<file path="config.mk">
export PLATFORM = asap7
export DESIGN_NAME = sprite_sched
export DESIGN_NICKNAME = d
export VERILOG_FILES = /design/src/rtl/sprite_sched.sv
export SDC_FILE = /design/constraint.sdc
export NUM_CORES = 1
export LEC_CHECK = 0
export BUFFER_PORTS_ARGS = -buffer_cell BUFx2_ASAP7_75t_R
export CELL_PAD_IN_SITES_DETAIL_PLACEMENT = 0
export CELL_PAD_IN_SITES_GLOBAL_PLACEMENT = 2
export CORE_AREA = 1 1 22.3 22.5
export CORNER = WC
export CTS_CLUSTER_DIAMETER = 50
export DETAILED_ROUTE_END_ITERATION = 10
export DIE_AREA = 0 0 23.3 23.5
export PLACE_DENSITY = 0.9
export RECOVER_POWER = 100
export SLEW_MARGIN = 20
export SYNTH_ARGS = -nofsm -noshare
export SYNTH_HDL_FRONTEND = slang
export SYNTH_SLANG_ARGS = --single-unit
</file>
<file path="constraint.sdc">
# times in ps, capacitances in fF
create_clock -name clk -period 690 [get_ports clk]
set_input_delay 69 -clock clk [delete_from_list [all_inputs] [get_ports clk]]
set_output_delay 69 -clock clk [all_outputs]
set_load 1 [all_outputs]
</file>
<file path="src/rtl/sprite_sched.sv">
// Sprite layer scheduler: round-robin position writes into shadow regs,
// frame-atomic commit to active regs, registered per-pixel hit/ID.
module sprite_sched #(
    parameter int NUM_REQ = 2,
    parameter int NUM_SPR = 4,
    parameter int SPR_W   = 101,
    parameter int SPR_H   = 60,
    localparam int SW = (NUM_SPR > 1) ? $clog2(NUM_SPR) : 1,
    localparam int PW = (NUM_REQ > 1) ? $clog2(NUM_REQ) : 1
) (
    input  logic                  clk,
    input  logic                  rst,
    input  logic                  frame_start,
    input  logic [10:0]           CounterX,
    input  logic [8:0]            CounterY,
    input  logic                  inDisplayArea,
    input  logic [NUM_REQ-1:0]    req_valid,
    input  logic [NUM_REQ*SW-1:0] req_idx,
    input  logic [NUM_REQ*11-1:0] req_x,
    input  logic [NUM_REQ*9-1:0]  req_y,
    input  logic [NUM_REQ-1:0]    req_en,
    output logic [NUM_REQ-1:0]    req_ready,
    output logic                  pix_hit,
    output logic [SW-1:0]         pix_id,
    output logic                  commit_pending,
    output logic [15:0]           frame_count
);

    logic [10:0]        sh_x  [NUM_SPR];
    logic [8:0]         sh_y  [NUM_SPR];
    logic [NUM_SPR-1:0] sh_en;
    logic [10:0]        act_x [NUM_SPR];
    logic [8:0]         act_y [NUM_SPR];
    logic [NUM_SPR-1:0] act_en;
    logic [NUM_SPR-1:0] dirty;
    logic [NUM_SPR-1:0] dirty_nxt;
    logic [PW-1:0]      rr_ptr;

    logic          gnt_any;
    logic [PW-1:0] gnt_idx;
    logic [SW-1:0] w_idx;
    logic [10:0]   w_x;
    logic [8:0]    w_y;
    logic          w_en;
    logic          w_ok;

    // Grants are suppressed during reset and the commit cycle.
    always_comb begin
        int c;
        c         = 0;
        gnt_any   = 1'b0;
        gnt_idx   = '0;
        req_ready = '0;
        if (!rst && !frame_start) begin
            for (int j = 0; j < NUM_REQ; j++) begin
                c = int'(rr_ptr) + j;
                if (c >= NUM_REQ) c = c - NUM_REQ;
                if (!gnt_any && req_valid[c]) begin
                    gnt_any = 1'b1;
                    gnt_idx = PW'(c);
                end
            end
        end
        if (gnt_any) req_ready[gnt_idx] = 1'b1;
    end

    always_comb begin
        w_idx = req_idx[int'(gnt_idx)*SW +: SW];
        w_x   = req_x[int'(gnt_idx)*11 +: 11];
        w_y   = req_y[int'(gnt_idx)*9 +: 9];
        w_en  = req_en[gnt_idx];
        w_ok  = gnt_any && (int'(w_idx) < NUM_SPR);
    end

    always_comb begin
        dirty_nxt = dirty;
        if (frame_start) dirty_nxt = '0;
        else if (w_ok) dirty_nxt[w_idx] = 1'b1;
    end

    always_ff @(posedge clk) begin
        if (rst) begin
            for (int k = 0; k < NUM_SPR; k++) begin
                sh_x[k]  <= '0;
                sh_y[k]  <= '0;
                act_x[k] <= '0;
                act_y[k] <= '0;
            end
            sh_en          <= '0;
            act_en         <= '0;
            dirty          <= '0;
            rr_ptr         <= '0;
            commit_pending <= 1'b0;
            frame_count    <= '0;
        end else begin
            dirty          <= dirty_nxt;
            commit_pending <= |dirty_nxt;
            if (frame_start) begin
                for (int k = 0; k < NUM_SPR; k++) begin
                    act_x[k] <= sh_x[k];
                    act_y[k] <= sh_y[k];
                end
                act_en      <= sh_en;
                frame_count <= frame_count + 16'd1;
            end
            if (w_ok) begin
                sh_x[w_idx]  <= w_x;
                sh_y[w_idx]  <= w_y;
                sh_en[w_idx] <= w_en;
            end
            if (gnt_any) begin
                if (int'(gnt_idx) == NUM_REQ - 1) rr_ptr <= '0;
                else rr_ptr <= gnt_idx + PW'(1);
            end
        end
    end

    logic          hit_any;
    logic [SW-1:0] hit_id;

    // Widened bounds clip boxes at the screen edge instead of wrapping.
    always_comb begin
        logic [11:0] xe;
        logic [9:0]  ye;
        hit_any = 1'b0;
        hit_id  = '0;
        xe      = '0;
        ye      = '0;
        for (int k = NUM_SPR - 1; k >= 0; k--) begin
            xe = {1'b0, act_x[k]} + 12'(SPR_W);
            ye = {1'b0, act_y[k]} + 10'(SPR_H);
            if (act_en[k] &&
                (CounterX >= act_x[k]) &&
                ({1'b0, CounterX} < xe) &&
                (CounterY >= act_y[k]) &&
                ({1'b0, CounterY} < ye)) begin
                hit_any = 1'b1;
                hit_id  = SW'(k);
            end
        end
    end

    always_ff @(posedge clk) begin
        if (rst) begin
            pix_hit <= 1'b0;
            pix_id  <= '0;
        end else begin
            pix_hit <= hit_any & inDisplayArea;
            pix_id  <= hit_id;
        end
    end

endmodule

</file>
* Word-level counts from Yosys, hierarchy flattened
Memory sizes are Yosys's and may differ from the RTL's.
Index checks and enable logic that the tools add are counted.
** Word-level totals
- Memories kept :: 4
- Bits in writable memories :: 160
- Bits in read-only memories :: 0
- Latch bits :: 0
- Input bits :: 72
- Output and inout bits :: 22
- Flip-flop bits (word level) :: 33
** Cells by class
- $lt $le $gt $ge :: 24
- Bitwise logic cells :: 10
- Add/sub/neg operators :: 13
- $mul :: 2
- Shift-type cells :: 3
- Reductions and logical operators :: 28
- Equality and inequality tests :: 0
- Multiplexer cells :: 57
- Divide/modulo/power cells :: 0
** Memories
- act_x :: depth 4, width 11, rd ports 4, clocked after Yosys merged registers in 0, wr ports 4, RTL line 32 : logic [10:0] act_x [NUM_SPR];
- sh_x :: depth 4, width 11, rd ports 4, clocked after Yosys merged registers in 0, wr ports 4, RTL line 29 : logic [10:0] sh_x [NUM_SPR];
- act_y :: depth 4, width 9, rd ports 4, clocked after Yosys merged registers in 0, wr ports 4, RTL line 33 : logic [8:0] act_y [NUM_SPR];
- sh_y :: depth 4, width 9, rd ports 4, clocked after Yosys merged registers in 0, wr ports 4, RTL line 30 : logic [8:0] sh_y [NUM_SPR];
** Operator list (number)
- $mux 32 :: 4
- $lt 32x3->1 const B :: 2
- $mux 11 :: 5
- $add 11x7->12 const B :: 4
- $lt 11x12->1 :: 4
- $mux 9 :: 5
- $ge 11x11->1 :: 4
- $add 9x6->10 const B :: 4
- $lt 9x10->1 :: 4
- $ge 9x9->1 :: 4
- $mux 1 :: 33
- $shiftx 22x6->11 :: 1
- $logic_and 1x1->1 :: 20
- $shiftx 18x6->9 :: 1
- $add 16x1->16 const B :: 1
- $reduce_or 11->1 :: 1
- $mul 1x4->5 const B :: 2
- $mux 2 :: 5
- $reduce_or 9->1 :: 1
- $mux 4 :: 2
- $or 1x1->1 :: 8
- $bwmux 4 :: 1
- $or 4x4->4 :: 1
- $reduce_or 4->1 :: 1
- 17 further kinds :: 19

* Logic depth before layout (Yosys ltp)
Gate-level depths: netlist of the first run.
- Word-level depth :: 21
- Depth in mapped cells :: 12
- Gate-level depth less buffers :: 9

* Least setup slack after synthesis of the first run
OpenSTA, ideal clock, no wires.
- Path kind :: flip-flop to flip-flop
- Start :: memory act_x[2][5], in the netlist act_x[0][27]
- End :: register pix_id[0]
- Buffers on the path :: 2
- Setup slack :: 86.2 ps
- Data arrival time :: 595.9 ps
- Cell stages (with the launch flop) :: 12
- Cell sequence :: DFFHQNx1 > BUFx6f > OA211x2 > OA21x2 > OR4x2 > XOR2x2 > AO21x1 > OA211x2 > OR4x1 > AND2x2 > OA211x2 > BUFx6f
** RTL lines
- from (decl) :: RTL line 32
- to (signal assigned) :: RTL line 149 : pix_id <= hit_id;
- to (decl) :: RTL line 24 : output logic [SW-1:0] pix_id,

==> results of run 1 <==
==> worst max path at each step <==
stage                              start               to
after floorplan             act_x[0][27]        pix_id[0]
after global placement       frame_start  frame_count[15]
after detailed placement     frame_start  frame_count[15]
after CTS                 frame_count[0]  frame_count[15]
after global routing              rr_ptr       sh_x[2][1]
final                        frame_start      act_x[0][8]
==> per-layer routing <==
metal,global-route usage (%),vias up,routed length (um)
M6,0,0,0
M5,1.47,0,44
M4,2.50,39,289
M2,20.8,6885,1660
M3,13.8,537,1570
M1,-,4949,-
M7,0,-,0
==> kinds of logic (layout without fill, tap and decap cells) <==
family,after synthesis,count (layout)
AOI/OAI and AO/OA,535,535
and+or+nand+nor,352,352
buffers and inverters,327,269
DFF,193,193
xor gates and xnor gates,31,31
adders and majority gates,26,26
==> cell type report <==
cell class	instances	area, sq um	area share [%]
multi-input cells	944	102	55.2
inverters	124	5.42	2.94
repair buffers	113	8.57	4.64
well taps	158	4.61	2.49
flip-flops and latches	193	56.3	30.5
clock buffers	26	6.77	3.66
clock inverters	6	1.11	0.600
==> placed cells by master, fill, tap and decap left out, drive strengths merged, types with 3 or more instances in the layout <==
cell | synthesis | routed
OR2 | 42 | 42
AO21 | 90 | 90
OR3 | 60 | 60
OA211 | 155 | 155
DFFHQN | 193 | 193
AO221 | 17 | 17
AO211 | 3 | 3
OA21 | 109 | 109
INV | 124 | 128
AND2 | 44 | 44
MAJ | 26 | 26
XNOR2 | 19 | 19
AND5 | 3 | 3
AO222 | 6 | 6
BUF | 203 | 139
OAI21 | 75 | 75
AO22 | 18 | 18
AO33 | 3 | 3
AO32 | 10 | 10
OR5 | 4 | 4
NAND2 | 110 | 110
OR4 | 11 | 11
AO31 | 3 | 3
OA22 | 10 | 10
AND3 | 33 | 33
AOI21 | 16 | 16
XOR2 | 12 | 12
AND4 | 8 | 8
OA31 | 10 | 10
AOI221 | 3 | 3
NOR2 | 34 | 34
==> power groups by stage <==
stage | combinational (mW) | clock, mW | sequential, mW
finish | 0.136 | 0.276 | 0.298
global placement | 0.133 | 0 | 0.306
detailed placement | 0.134 | 0 | 0.306
global route | 0.143 | 0.288 | 0.299
CTS | 0.134 | 0.279 | 0.298
floorplan | 0.128 | 0 | 0.302
==> flip-flops by register name, indices dropped and copies added (netlist names) <==
signal,flops
sh_en,4
act_x,44
commit_pending,1
rr_ptr,1
frame_count,16
act_en,4
sh_x,44
dirty,4
sh_y,36
pix_id,2
pix_hit,1
act_y,36
==> metrics by stage <==
stage / setup slack (ps) / hold slack [ps]
after global routing: 39.6 / 12.7
after detailed placement: 69.5 / 78.8
after CTS: 82.7 / 15.9
after global placement: 71.8 / 77.5
after floorplan: 86.2 / 74.6
final: 58.5 / 20.1
==> worst max-delay path, stage by stage <==
cell     delay, ps
BUFx4           31
BUFx2           33
BUFx16f         32
BUFx2          143
BUFx3          217
NAND2x1         59
OA211x2         80
==> out/results.ini, run 1 <==
[die]
num_rows=79
io-pin-count=94
dieArea_sq_um=548
fp.dieW_um=23.3
dieHeight_um=23.5
start_util_pct=39.4
fp.coreArea_sq_um=453

[clocking]
cts_sinks=193
htreeDepth=4
ctsHoldBuffers=0
insertion_delay_ps=120
cts_resized=0
clkSlewWorstSetupHoldPaths_ps=21
cts_setup_buffers=0
numCtsBuffers=17
cts_root_buffer=BUFx8
cts_buffer_depth=2
cts_tree=done

[final_layout]
instances_no_fill=1564
post-route-util_pct=40.8
finalInstanceArea_sq_um=185
area.growth.synth_to_final_pct=3.43
fill_cells=2226
drive_above_1_share_pct=42.1
diodes=0
final_nets=1465

[status]
status=complete, but fails checks
violations=max-slew violations

[sta]
hold_viol=0
maxSlewHeadroom_pct=-35.1
slew_viol_final=266
finalCriticalPeriod_ps=632
fin_crit_sh_pct=91.5
fin_skew_ps=13.6
setup_viol=0
fmax_ghz=1.58
tightestPinTransition_ps=432
rsz0062_at_grt=false
finalSetupTns_ps=0

[routing]
routedWlPerCell_um=2.28
vias_per_cell=7.93
drc_errors=0
vias=12400
routed_wl_um=3570
drt-initial-drc-count=383
drt_pass1_iterations=4
postRouteAntennaNets=0

[worst_setup_path]
cp_max_fo=90
r2r_cells=7
critPathKind=input port to register
end_kind=register
arrival_ps=726
r2r_start=rr_ptr
cp.required_ps=785
worst_setup_path_start_kind=input port
worstReg2RegEnd=sh_x[2][3]
reg2reg_slack_ps=74

[logic_synthesis]
synth.largest_area_cell=DFFHQNx1
syn_nets=1536
synth_fa_ha_area_share_pct=1.91
synthTopCellsByCount=BUFx2, DFFHQNx1, OA211x2
synthFlopType=DFFHQNx1
synth_area_leaders=DFFHQNx1, OA211x2, BUFx2, OA21x2, NAND2x1
yosysMostFrequentCell=BUFx2
synth_xor_area_share_pct=2.78
syn_avg_cell_area_sq_um=0.122
synth-warning-count=1
synthSimpleGateAreaFrac_pct=17.7
async_flop_share_pct=0
synth-compound-area-share_pct=34.7
synth.top_cell.area_share_pct=31.5
synth_cells=1464
synth_seq_cells=193
seq_area_frac_synth_pct=31.5
ys_types=41
syn-cell-area_sq_um=179
synth_comb_area_leader=compound AO/OA/AOI/OAI gates

[power_and_ir_drop]
p_per_area_nw_per_um2=3850
p_leak_nw=2260
seqPwrFrac_pct=42.0
switchingPower_mw=0.187
swShare_pct=26.3
p_comb_share_pct=19.1
ir_drop_v=0.00190
clkPwrFrac_pct=38.9
p_int_mw=0.522
power_mw=0.711

[global_routing]
grt_overflow_total=0
grt_pass1_vias=10700
grt_max_degree=91
grt_pass1_wl_um=5530
grt_usage_pct=7.81

[placed_design]
dp.cells=1530
gp_congestion=0.545
dp_hpwl_um=2600
dpl-instance-area_sq_um=177
io_buffers=93

[job]
cap_violations=0

[hold_path]
whs_endpoint=pix_hit
hp-start=inDisplayArea
hold_path.class=input port to register
hold_depth=3

No activity file was read; power rests on OpenSTA's default activity.
==> run 2: changes to the inputs <==
--- a/config.mk
+++ b/config.mk
@@ -6,14 +6,12 @@
 export NUM_CORES = 1
 export LEC_CHECK = 0
 export BUFFER_PORTS_ARGS = -buffer_cell BUFx2_ASAP7_75t_R
-export CELL_PAD_IN_SITES_DETAIL_PLACEMENT = 0
-export CELL_PAD_IN_SITES_GLOBAL_PLACEMENT = 2
-export CORE_AREA = 1 1 22.3 22.5
+export CORE_AREA = 1 1 19.3 19.5
 export CORNER = WC
 export CTS_CLUSTER_DIAMETER = 50
 export DETAILED_ROUTE_END_ITERATION = 10
-export DIE_AREA = 0 0 23.3 23.5
-export PLACE_DENSITY = 0.9
+export DIE_AREA = 0 0 20.3 20.5
+export PLACE_DENSITY = 0.83
 export RECOVER_POWER = 100
 export SLEW_MARGIN = 20
 export SYNTH_ARGS = -nofsm -noshare
==> run 2 against run 1 <==
- maximum frequency is 2.6% higher
- first-iteration DRC count is 37% higher
- utilization is 14 points higher
- via count is 1.4% higher
- the flow still finishes with violations (max-slew violations)
- critical path type is now register to register
- clock-buffer cell count is 4 lower
- worst setup slack better by 16 ps
- register-to-register slack hardly changed
- design area is 1.4% lower
- worst hold slack better by 5.5 ps
- global-route usage is 1.8 points higher
- highest routed layer unchanged
- clock skew is 4.5 ps lower
==> out/results.ini, run 2 (synthesis gave the netlist of run 1 again) <==
[status]
status=complete, but fails checks
violations=max-slew violations

[sta]
finalCriticalPeriod_ps=616  ; -16.0 ps
fmax_ghz=1.62  ; +2.6%
timing.final.ws_setup_ps=74.5  ; +16.0 ps
slew_viol_final=195  ; -27%
tightestPinTransition_ps=577  ; +145 ps
setup_viol=0  ; unchanged
fin_skew_ps=9.18  ; -4.47 ps
finalSetupTns_ps=0  ; unchanged
rsz0062_at_grt=false
hold_viol=0  ; unchanged
maxSlewHeadroom_pct=-80.5  ; -45 points
fin_crit_sh_pct=89.2  ; -2.3 points

[worst_setup_path]
cp_max_fo=5  ; -94%
worst_setup_path_start_kind=register
arrival_ps=717  ; -9 ps
slowest_stage=OR5x1
reg2reg_slack_ps=74  ; about the same
r2r_start=frame_count[0]
crit_chain=OR3x1 -> OR5x1 -> OR5x1 -> OR3x1 -> OR3x1 -> OR2x2 -> XNOR2x2 -> AND2x2
cp.required_ps=792  ; +7 ps
critPathMostFrequentCell=OR3x1
end_kind=register
cp_slowest_stage_delay_ps=101  ; -116 ps
r2r_cells=8  ; +1
critPathKind=register to register
worstReg2RegEnd=frame_count[15]

[power_and_ir_drop]
p_leak_nw=2210  ; -2.3%
p_per_area_nw_per_um2=3550  ; -7.7%
power_mw=0.647  ; -9.0%
ir_drop_v=0.00158  ; -17%

[global_routing]
grt_max_degree=76  ; -16%
grt_usage_pct=9.63  ; +1.8 points
grt_pass1_vias=11100  ; +3.9%
grt_overflow_total=0  ; unchanged
grt_pass1_wl_um=5280  ; -4.5%

[hold_path]
hp-start=rst
hold_path.class=input port to register
hold_depth=3  ; unchanged
whs_endpoint=sh_x[0][9]

[final_layout]
reg.largest.list=act_x (44), sh_x (44)
instances_no_fill=1540  ; -1.5%
area.growth.synth_to_final_pct=2.03
final_cell_mix=DFFHQNx1, OA211x2, INVx1, NAND2x1
finalInstanceArea_sq_um=182  ; -1.4%
final_nets=1463  ; -0.14%
drive_above_1_share_pct=42.0  ; -0.082 points
final_common_cell=DFFHQNx1
diodes=0  ; unchanged

[clocking]
cts_root_buffer=BUFx4
cts_resized=0  ; unchanged
cts_setup_buffers=0  ; unchanged
ctsHoldBuffers=1  ; +1
htreeDepth=4  ; unchanged
insertion_delay_ps=129  ; +9 ps
cts_tree=done
cts_buffer_depth=2  ; unchanged
cts_sinks=193  ; unchanged
clkSlewWorstSetupHoldPaths_ps=28  ; +7 ps
numCtsBuffers=17  ; unchanged

[die]
fp.coreArea_sq_um=335  ; -26%
fp.dieW_um=20.3  ; -13%
dieArea_sq_um=416  ; -24%
io-pin-count=94  ; unchanged
dieHeight_um=20.5  ; -13%
num_rows=68  ; -14%
start_util_pct=53.3  ; +14 points

[routing]
vias_per_cell=8.17  ; +3.0%
drt_pass1_iterations=4  ; unchanged
drc_errors=0  ; unchanged
wl_m4_um=438  ; +52%
vias=12600  ; +1.4%
wirelength_m2_um=1280  ; -23%
postRouteAntennaNets=0  ; unchanged
drt-initial-drc-count=524  ; +37%
top_layer_used=M5
routedWlPerCell_um=2.15  ; -5.8%
routed_wl_um=3310  ; -7.3%
wl_m3_um=1550  ; -1.7%

[placed_design]
io_buffers=93  ; unchanged
gp_congestion=0.590  ; +8.3%
pre_cts_ws_ps=73.9  ; +4.44 ps
dp_hpwl_um=2380  ; -8.5%
dpl-instance-area_sq_um=176  ; -0.49%
dp.cells=1506  ; -1.6%

[job]
cap_violations=0  ; unchanged

[run 2: layer usage]
layer  GRT usage (%)  up-vias
M1                 -     4945
M2              23.7     6804
M3              18.5      795
M4              3.05       41
M5              1.64        0
M6                 0        0
M7                 0        -
[run 2: power breakdown]
group / total [mW] / switching, mW / internal [mW]
logic: 0.135 / 0.0596 / 0.0734
registers: 0.297 / 0.0171 / 0.279
clock network: 0.215 / 0.101 / 0.113
[run 2: metrics by stage]
stage	hold slack, ps	util [%]
global placement	77.1	52.5
detailed placement	78.8	52.5
global route	17.4	54.4
finish	25.6	54.4
CTS	2.34	54.4
floorplan	74.6	-
[run 2: worst max-delay path, delay by kind of cell, from the launching register on]
family	cells	cell delay, ps
XOR/XNOR	1	43
flip-flops	1	92
AND/OR/NAND/NOR	7	453
[run 2: layout make-up]
type	instances	area, sq um
fillers	1578	153
multi-input cells	944	102
flip-flops and latches	193	56.3
repair buffers	111	8.31
inverters	124	5.42
clock buffers	22	4.46
well taps	136	3.97
clock inverters	10	1.81
[run 2: worst max-delay path by stage]
stage                                  to  slack, ps      startpoint  cells after the start
final                     frame_count[15]         74  frame_count[0]                      8
after global routing           sh_x[2][1]         56          rr_ptr                      7
after CTS                 frame_count[15]         80  frame_count[0]                      8
after detailed placement  frame_count[15]         74     frame_start                     10
after global placement    frame_count[15]         80     frame_start                     10
after floorplan                 pix_id[0]         86    act_x[0][27]                     11
==> run 3: changes to the inputs <==
==> constraint.sdc (replaced) <==
# times in ps, capacitances in fF
create_clock -name clk -period 690 [get_ports clk]
set_input_delay 103.5 -clock clk [delete_from_list [all_inputs] [get_ports clk]]
set_output_delay 103.5 -clock clk [all_outputs]
set_load 1 [all_outputs]
==> run 3 against run 2 <==
- the flow still finishes with violations (max-slew violations)
- first-iteration DRC count shrank 31%
- clock skew grew 1.6 ps
- non-clock buffer count up 7
- combinational power hardly changed
- worst hold slack gained 12 ps
- clock-buffer cell count fell by 2
- register-to-register slack got worse by 3 ps
- critical path type unchanged
==> out/results.ini, run 3 (synthesis gave the netlist of run 1 again) <==
[status]
status=complete, but fails checks
violations=max-slew violations

[routing]
routedWlPerCell_um=2.18  ; +1.6%
wl_m4_um=377  ; -14%
drt_pass1_iterations=5  ; +1
top_layer_used=M5
drc_errors=0  ; unchanged
postRouteAntennaNets=0  ; unchanged
routed_wl_um=3380  ; +2.0%
vias_per_cell=8.11  ; -0.82%
wl_m3_um=1590  ; +2.6%
wirelength_m2_um=1370  ; +7.2%
vias=12500  ; -0.43%
drt-initial-drc-count=364  ; -31%

[final_layout]
final_common_cell=DFFHQNx1
drive_above_1_share_pct=42.3  ; +0.32 points
fill_cells=1600  ; +1.4%
area.growth.synth_to_final_pct=3.06
final_cell_mix=DFFHQNx1, OA211x2, INVx1, BUFx2, NAND2x1
diodes=0  ; unchanged
final_nets=1470  ; +0.48%
post-route-util_pct=54.9  ; +0.55 points
reg.largest.list=act_x (44), sh_x (44)

[worst_setup_path]
arrival_ps=723  ; +5 ps
r2r_start=rr_ptr
critPathMostFrequentCell=NAND2x1
slowest_stage=BUFx2
cp_slowest_stage_delay_ps=157  ; +56 ps
cp-startpoint=rr_ptr
crit_family=compound AO/OA/AOI/OAI gates
end_kind=register
worst-path-buf-inv=1  ; +1
cp.required_ps=794  ; +2 ps
critPathKind=register to register
cp_max_fo=43  ; +38
worst_setup_path_start_kind=register
crit_chain=AOI21x1 -> NAND2x1 -> AO21x1 -> AND2x2 -> NAND2x1 -> BUFx2 -> OA21x2

[sta]
hold_viol=0  ; unchanged
maxSlewHeadroom_pct=-6.02  ; +74 points
rsz0062_at_grt=false
setup_viol=0  ; unchanged
whs_ps=37.2  ; +11.6 ps
fin_skew_ps=10.8  ; +1.61 ps
finalSetupTns_ps=0  ; unchanged
fin_crit_sh_pct=89.7  ; +0.49 points
slew_viol_final=88  ; -55%
tightestPinTransition_ps=339  ; -238 ps
finalCriticalPeriod_ps=619  ; +3.37 ps
fmax_ghz=1.62  ; -0.54%

[power_and_ir_drop]
ir_drop_v=0.00142  ; -10%
p_leak_nw=2230  ; +1.1%
p_per_area_nw_per_um2=3480  ; -1.9%

[die]
num_rows=68  ; unchanged
fp.dieW_um=20.3  ; unchanged
io-pin-count=94  ; unchanged
dieHeight_um=20.5  ; unchanged
fp.coreArea_sq_um=335  ; unchanged
start_util_pct=53.3  ; unchanged
dieArea_sq_um=416  ; unchanged

[clocking]
cts_tree=done
cts_sinks=193  ; unchanged
cts_root_buffer=BUFx4
cts_buffer_depth=2  ; unchanged
clkSlewWorstSetupHoldPaths_ps=29  ; about the same
numCtsBuffers=17  ; unchanged
cts_setup_buffers=0  ; unchanged
insertion_delay_ps=131  ; +2 ps
cts_resized=0  ; unchanged
htreeDepth=4  ; unchanged
ctsHoldBuffers=0  ; -1

[global_routing]
grt_overflow_total=0  ; unchanged
grt_pass1_wl_um=5330  ; +0.95%
grt_usage_pct=9.73  ; +0.11 points
grt_max_degree=66  ; -13%
grt_pass1_vias=11000  ; -0.29%

[job]
cap_violations=0  ; unchanged

[placed_design]
io_buffers=93  ; unchanged
dp_hpwl_um=2460  ; +3.4%
gp_congestion=0.581  ; -1.5%

[hold_path]
hp-start=inDisplayArea
hold_path.class=input port to register

[run 3: power breakdown]
| group | total [mW] | internal [mW] | leakage, nW | switching (mW) |
|---|---|---|---|---|
| Sequential | 0.297 | 0.279 | 517 | 0.0173 |
| Combinational | 0.136 | 0.0741 | 1610 | 0.0602 |
| Clock | 0.207 | 0.102 | 103 | 0.106 |
[run 3: final timing paths]
kind	to	slack (ps)	depth (start not counted)
hold reg to reg	dirty[3]	78	1
hold / removal	pix_hit	37	3
setup reg to reg	sh_x[2][1]	71	7
setup / recovery	sh_x[2][1]	71	7
[run 3: metrics by stage]
stage	std cells	setup WS, ps	power [mW]	cell area [sq um]
5_1_grt	1546	46.8	0.656	184
3_5_place_dp	1513	44.7	0.440	177
6_report	1546	71.1	0.640	184
4_1_cts	1544	84.5	0.640	184
3_3_place_gp	1511	47.9	0.437	176
2_1_floorplan	1464	85.2	0.429	179
[run 3: area by class of cell]
class | instances | area, sq um | area share [%]
clock buffer | 20 | 3.89 | 2.12
clock inverter | 11 | 2.73 | 1.48
inverter | 124 | 5.45 | 2.96
multi-input combinational | 944 | 102 | 55.4
sequential | 193 | 56.3 | 30.6
tap | 136 | 3.97 | 2.16
timing repair buffer | 118 | 9.78 | 5.32
[run 3: routing by layer]
metal  global-route usage, %  up-vias
M1                         -     4958
M2                      24.5     6805
M3                      18.8      728
M4                      2.42       40
M5                      1.66        0
M6                         0        0
M7                         0        -
[run 3: worst register-to-register path, delay by kind of cell (launching register included)]
kind,cells,stage delay (ps)
flip-flops,1,96
buffers and inverters,1,158
AND/OR/NAND/NOR,3,111
AO/OA/AOI/OAI,3,227
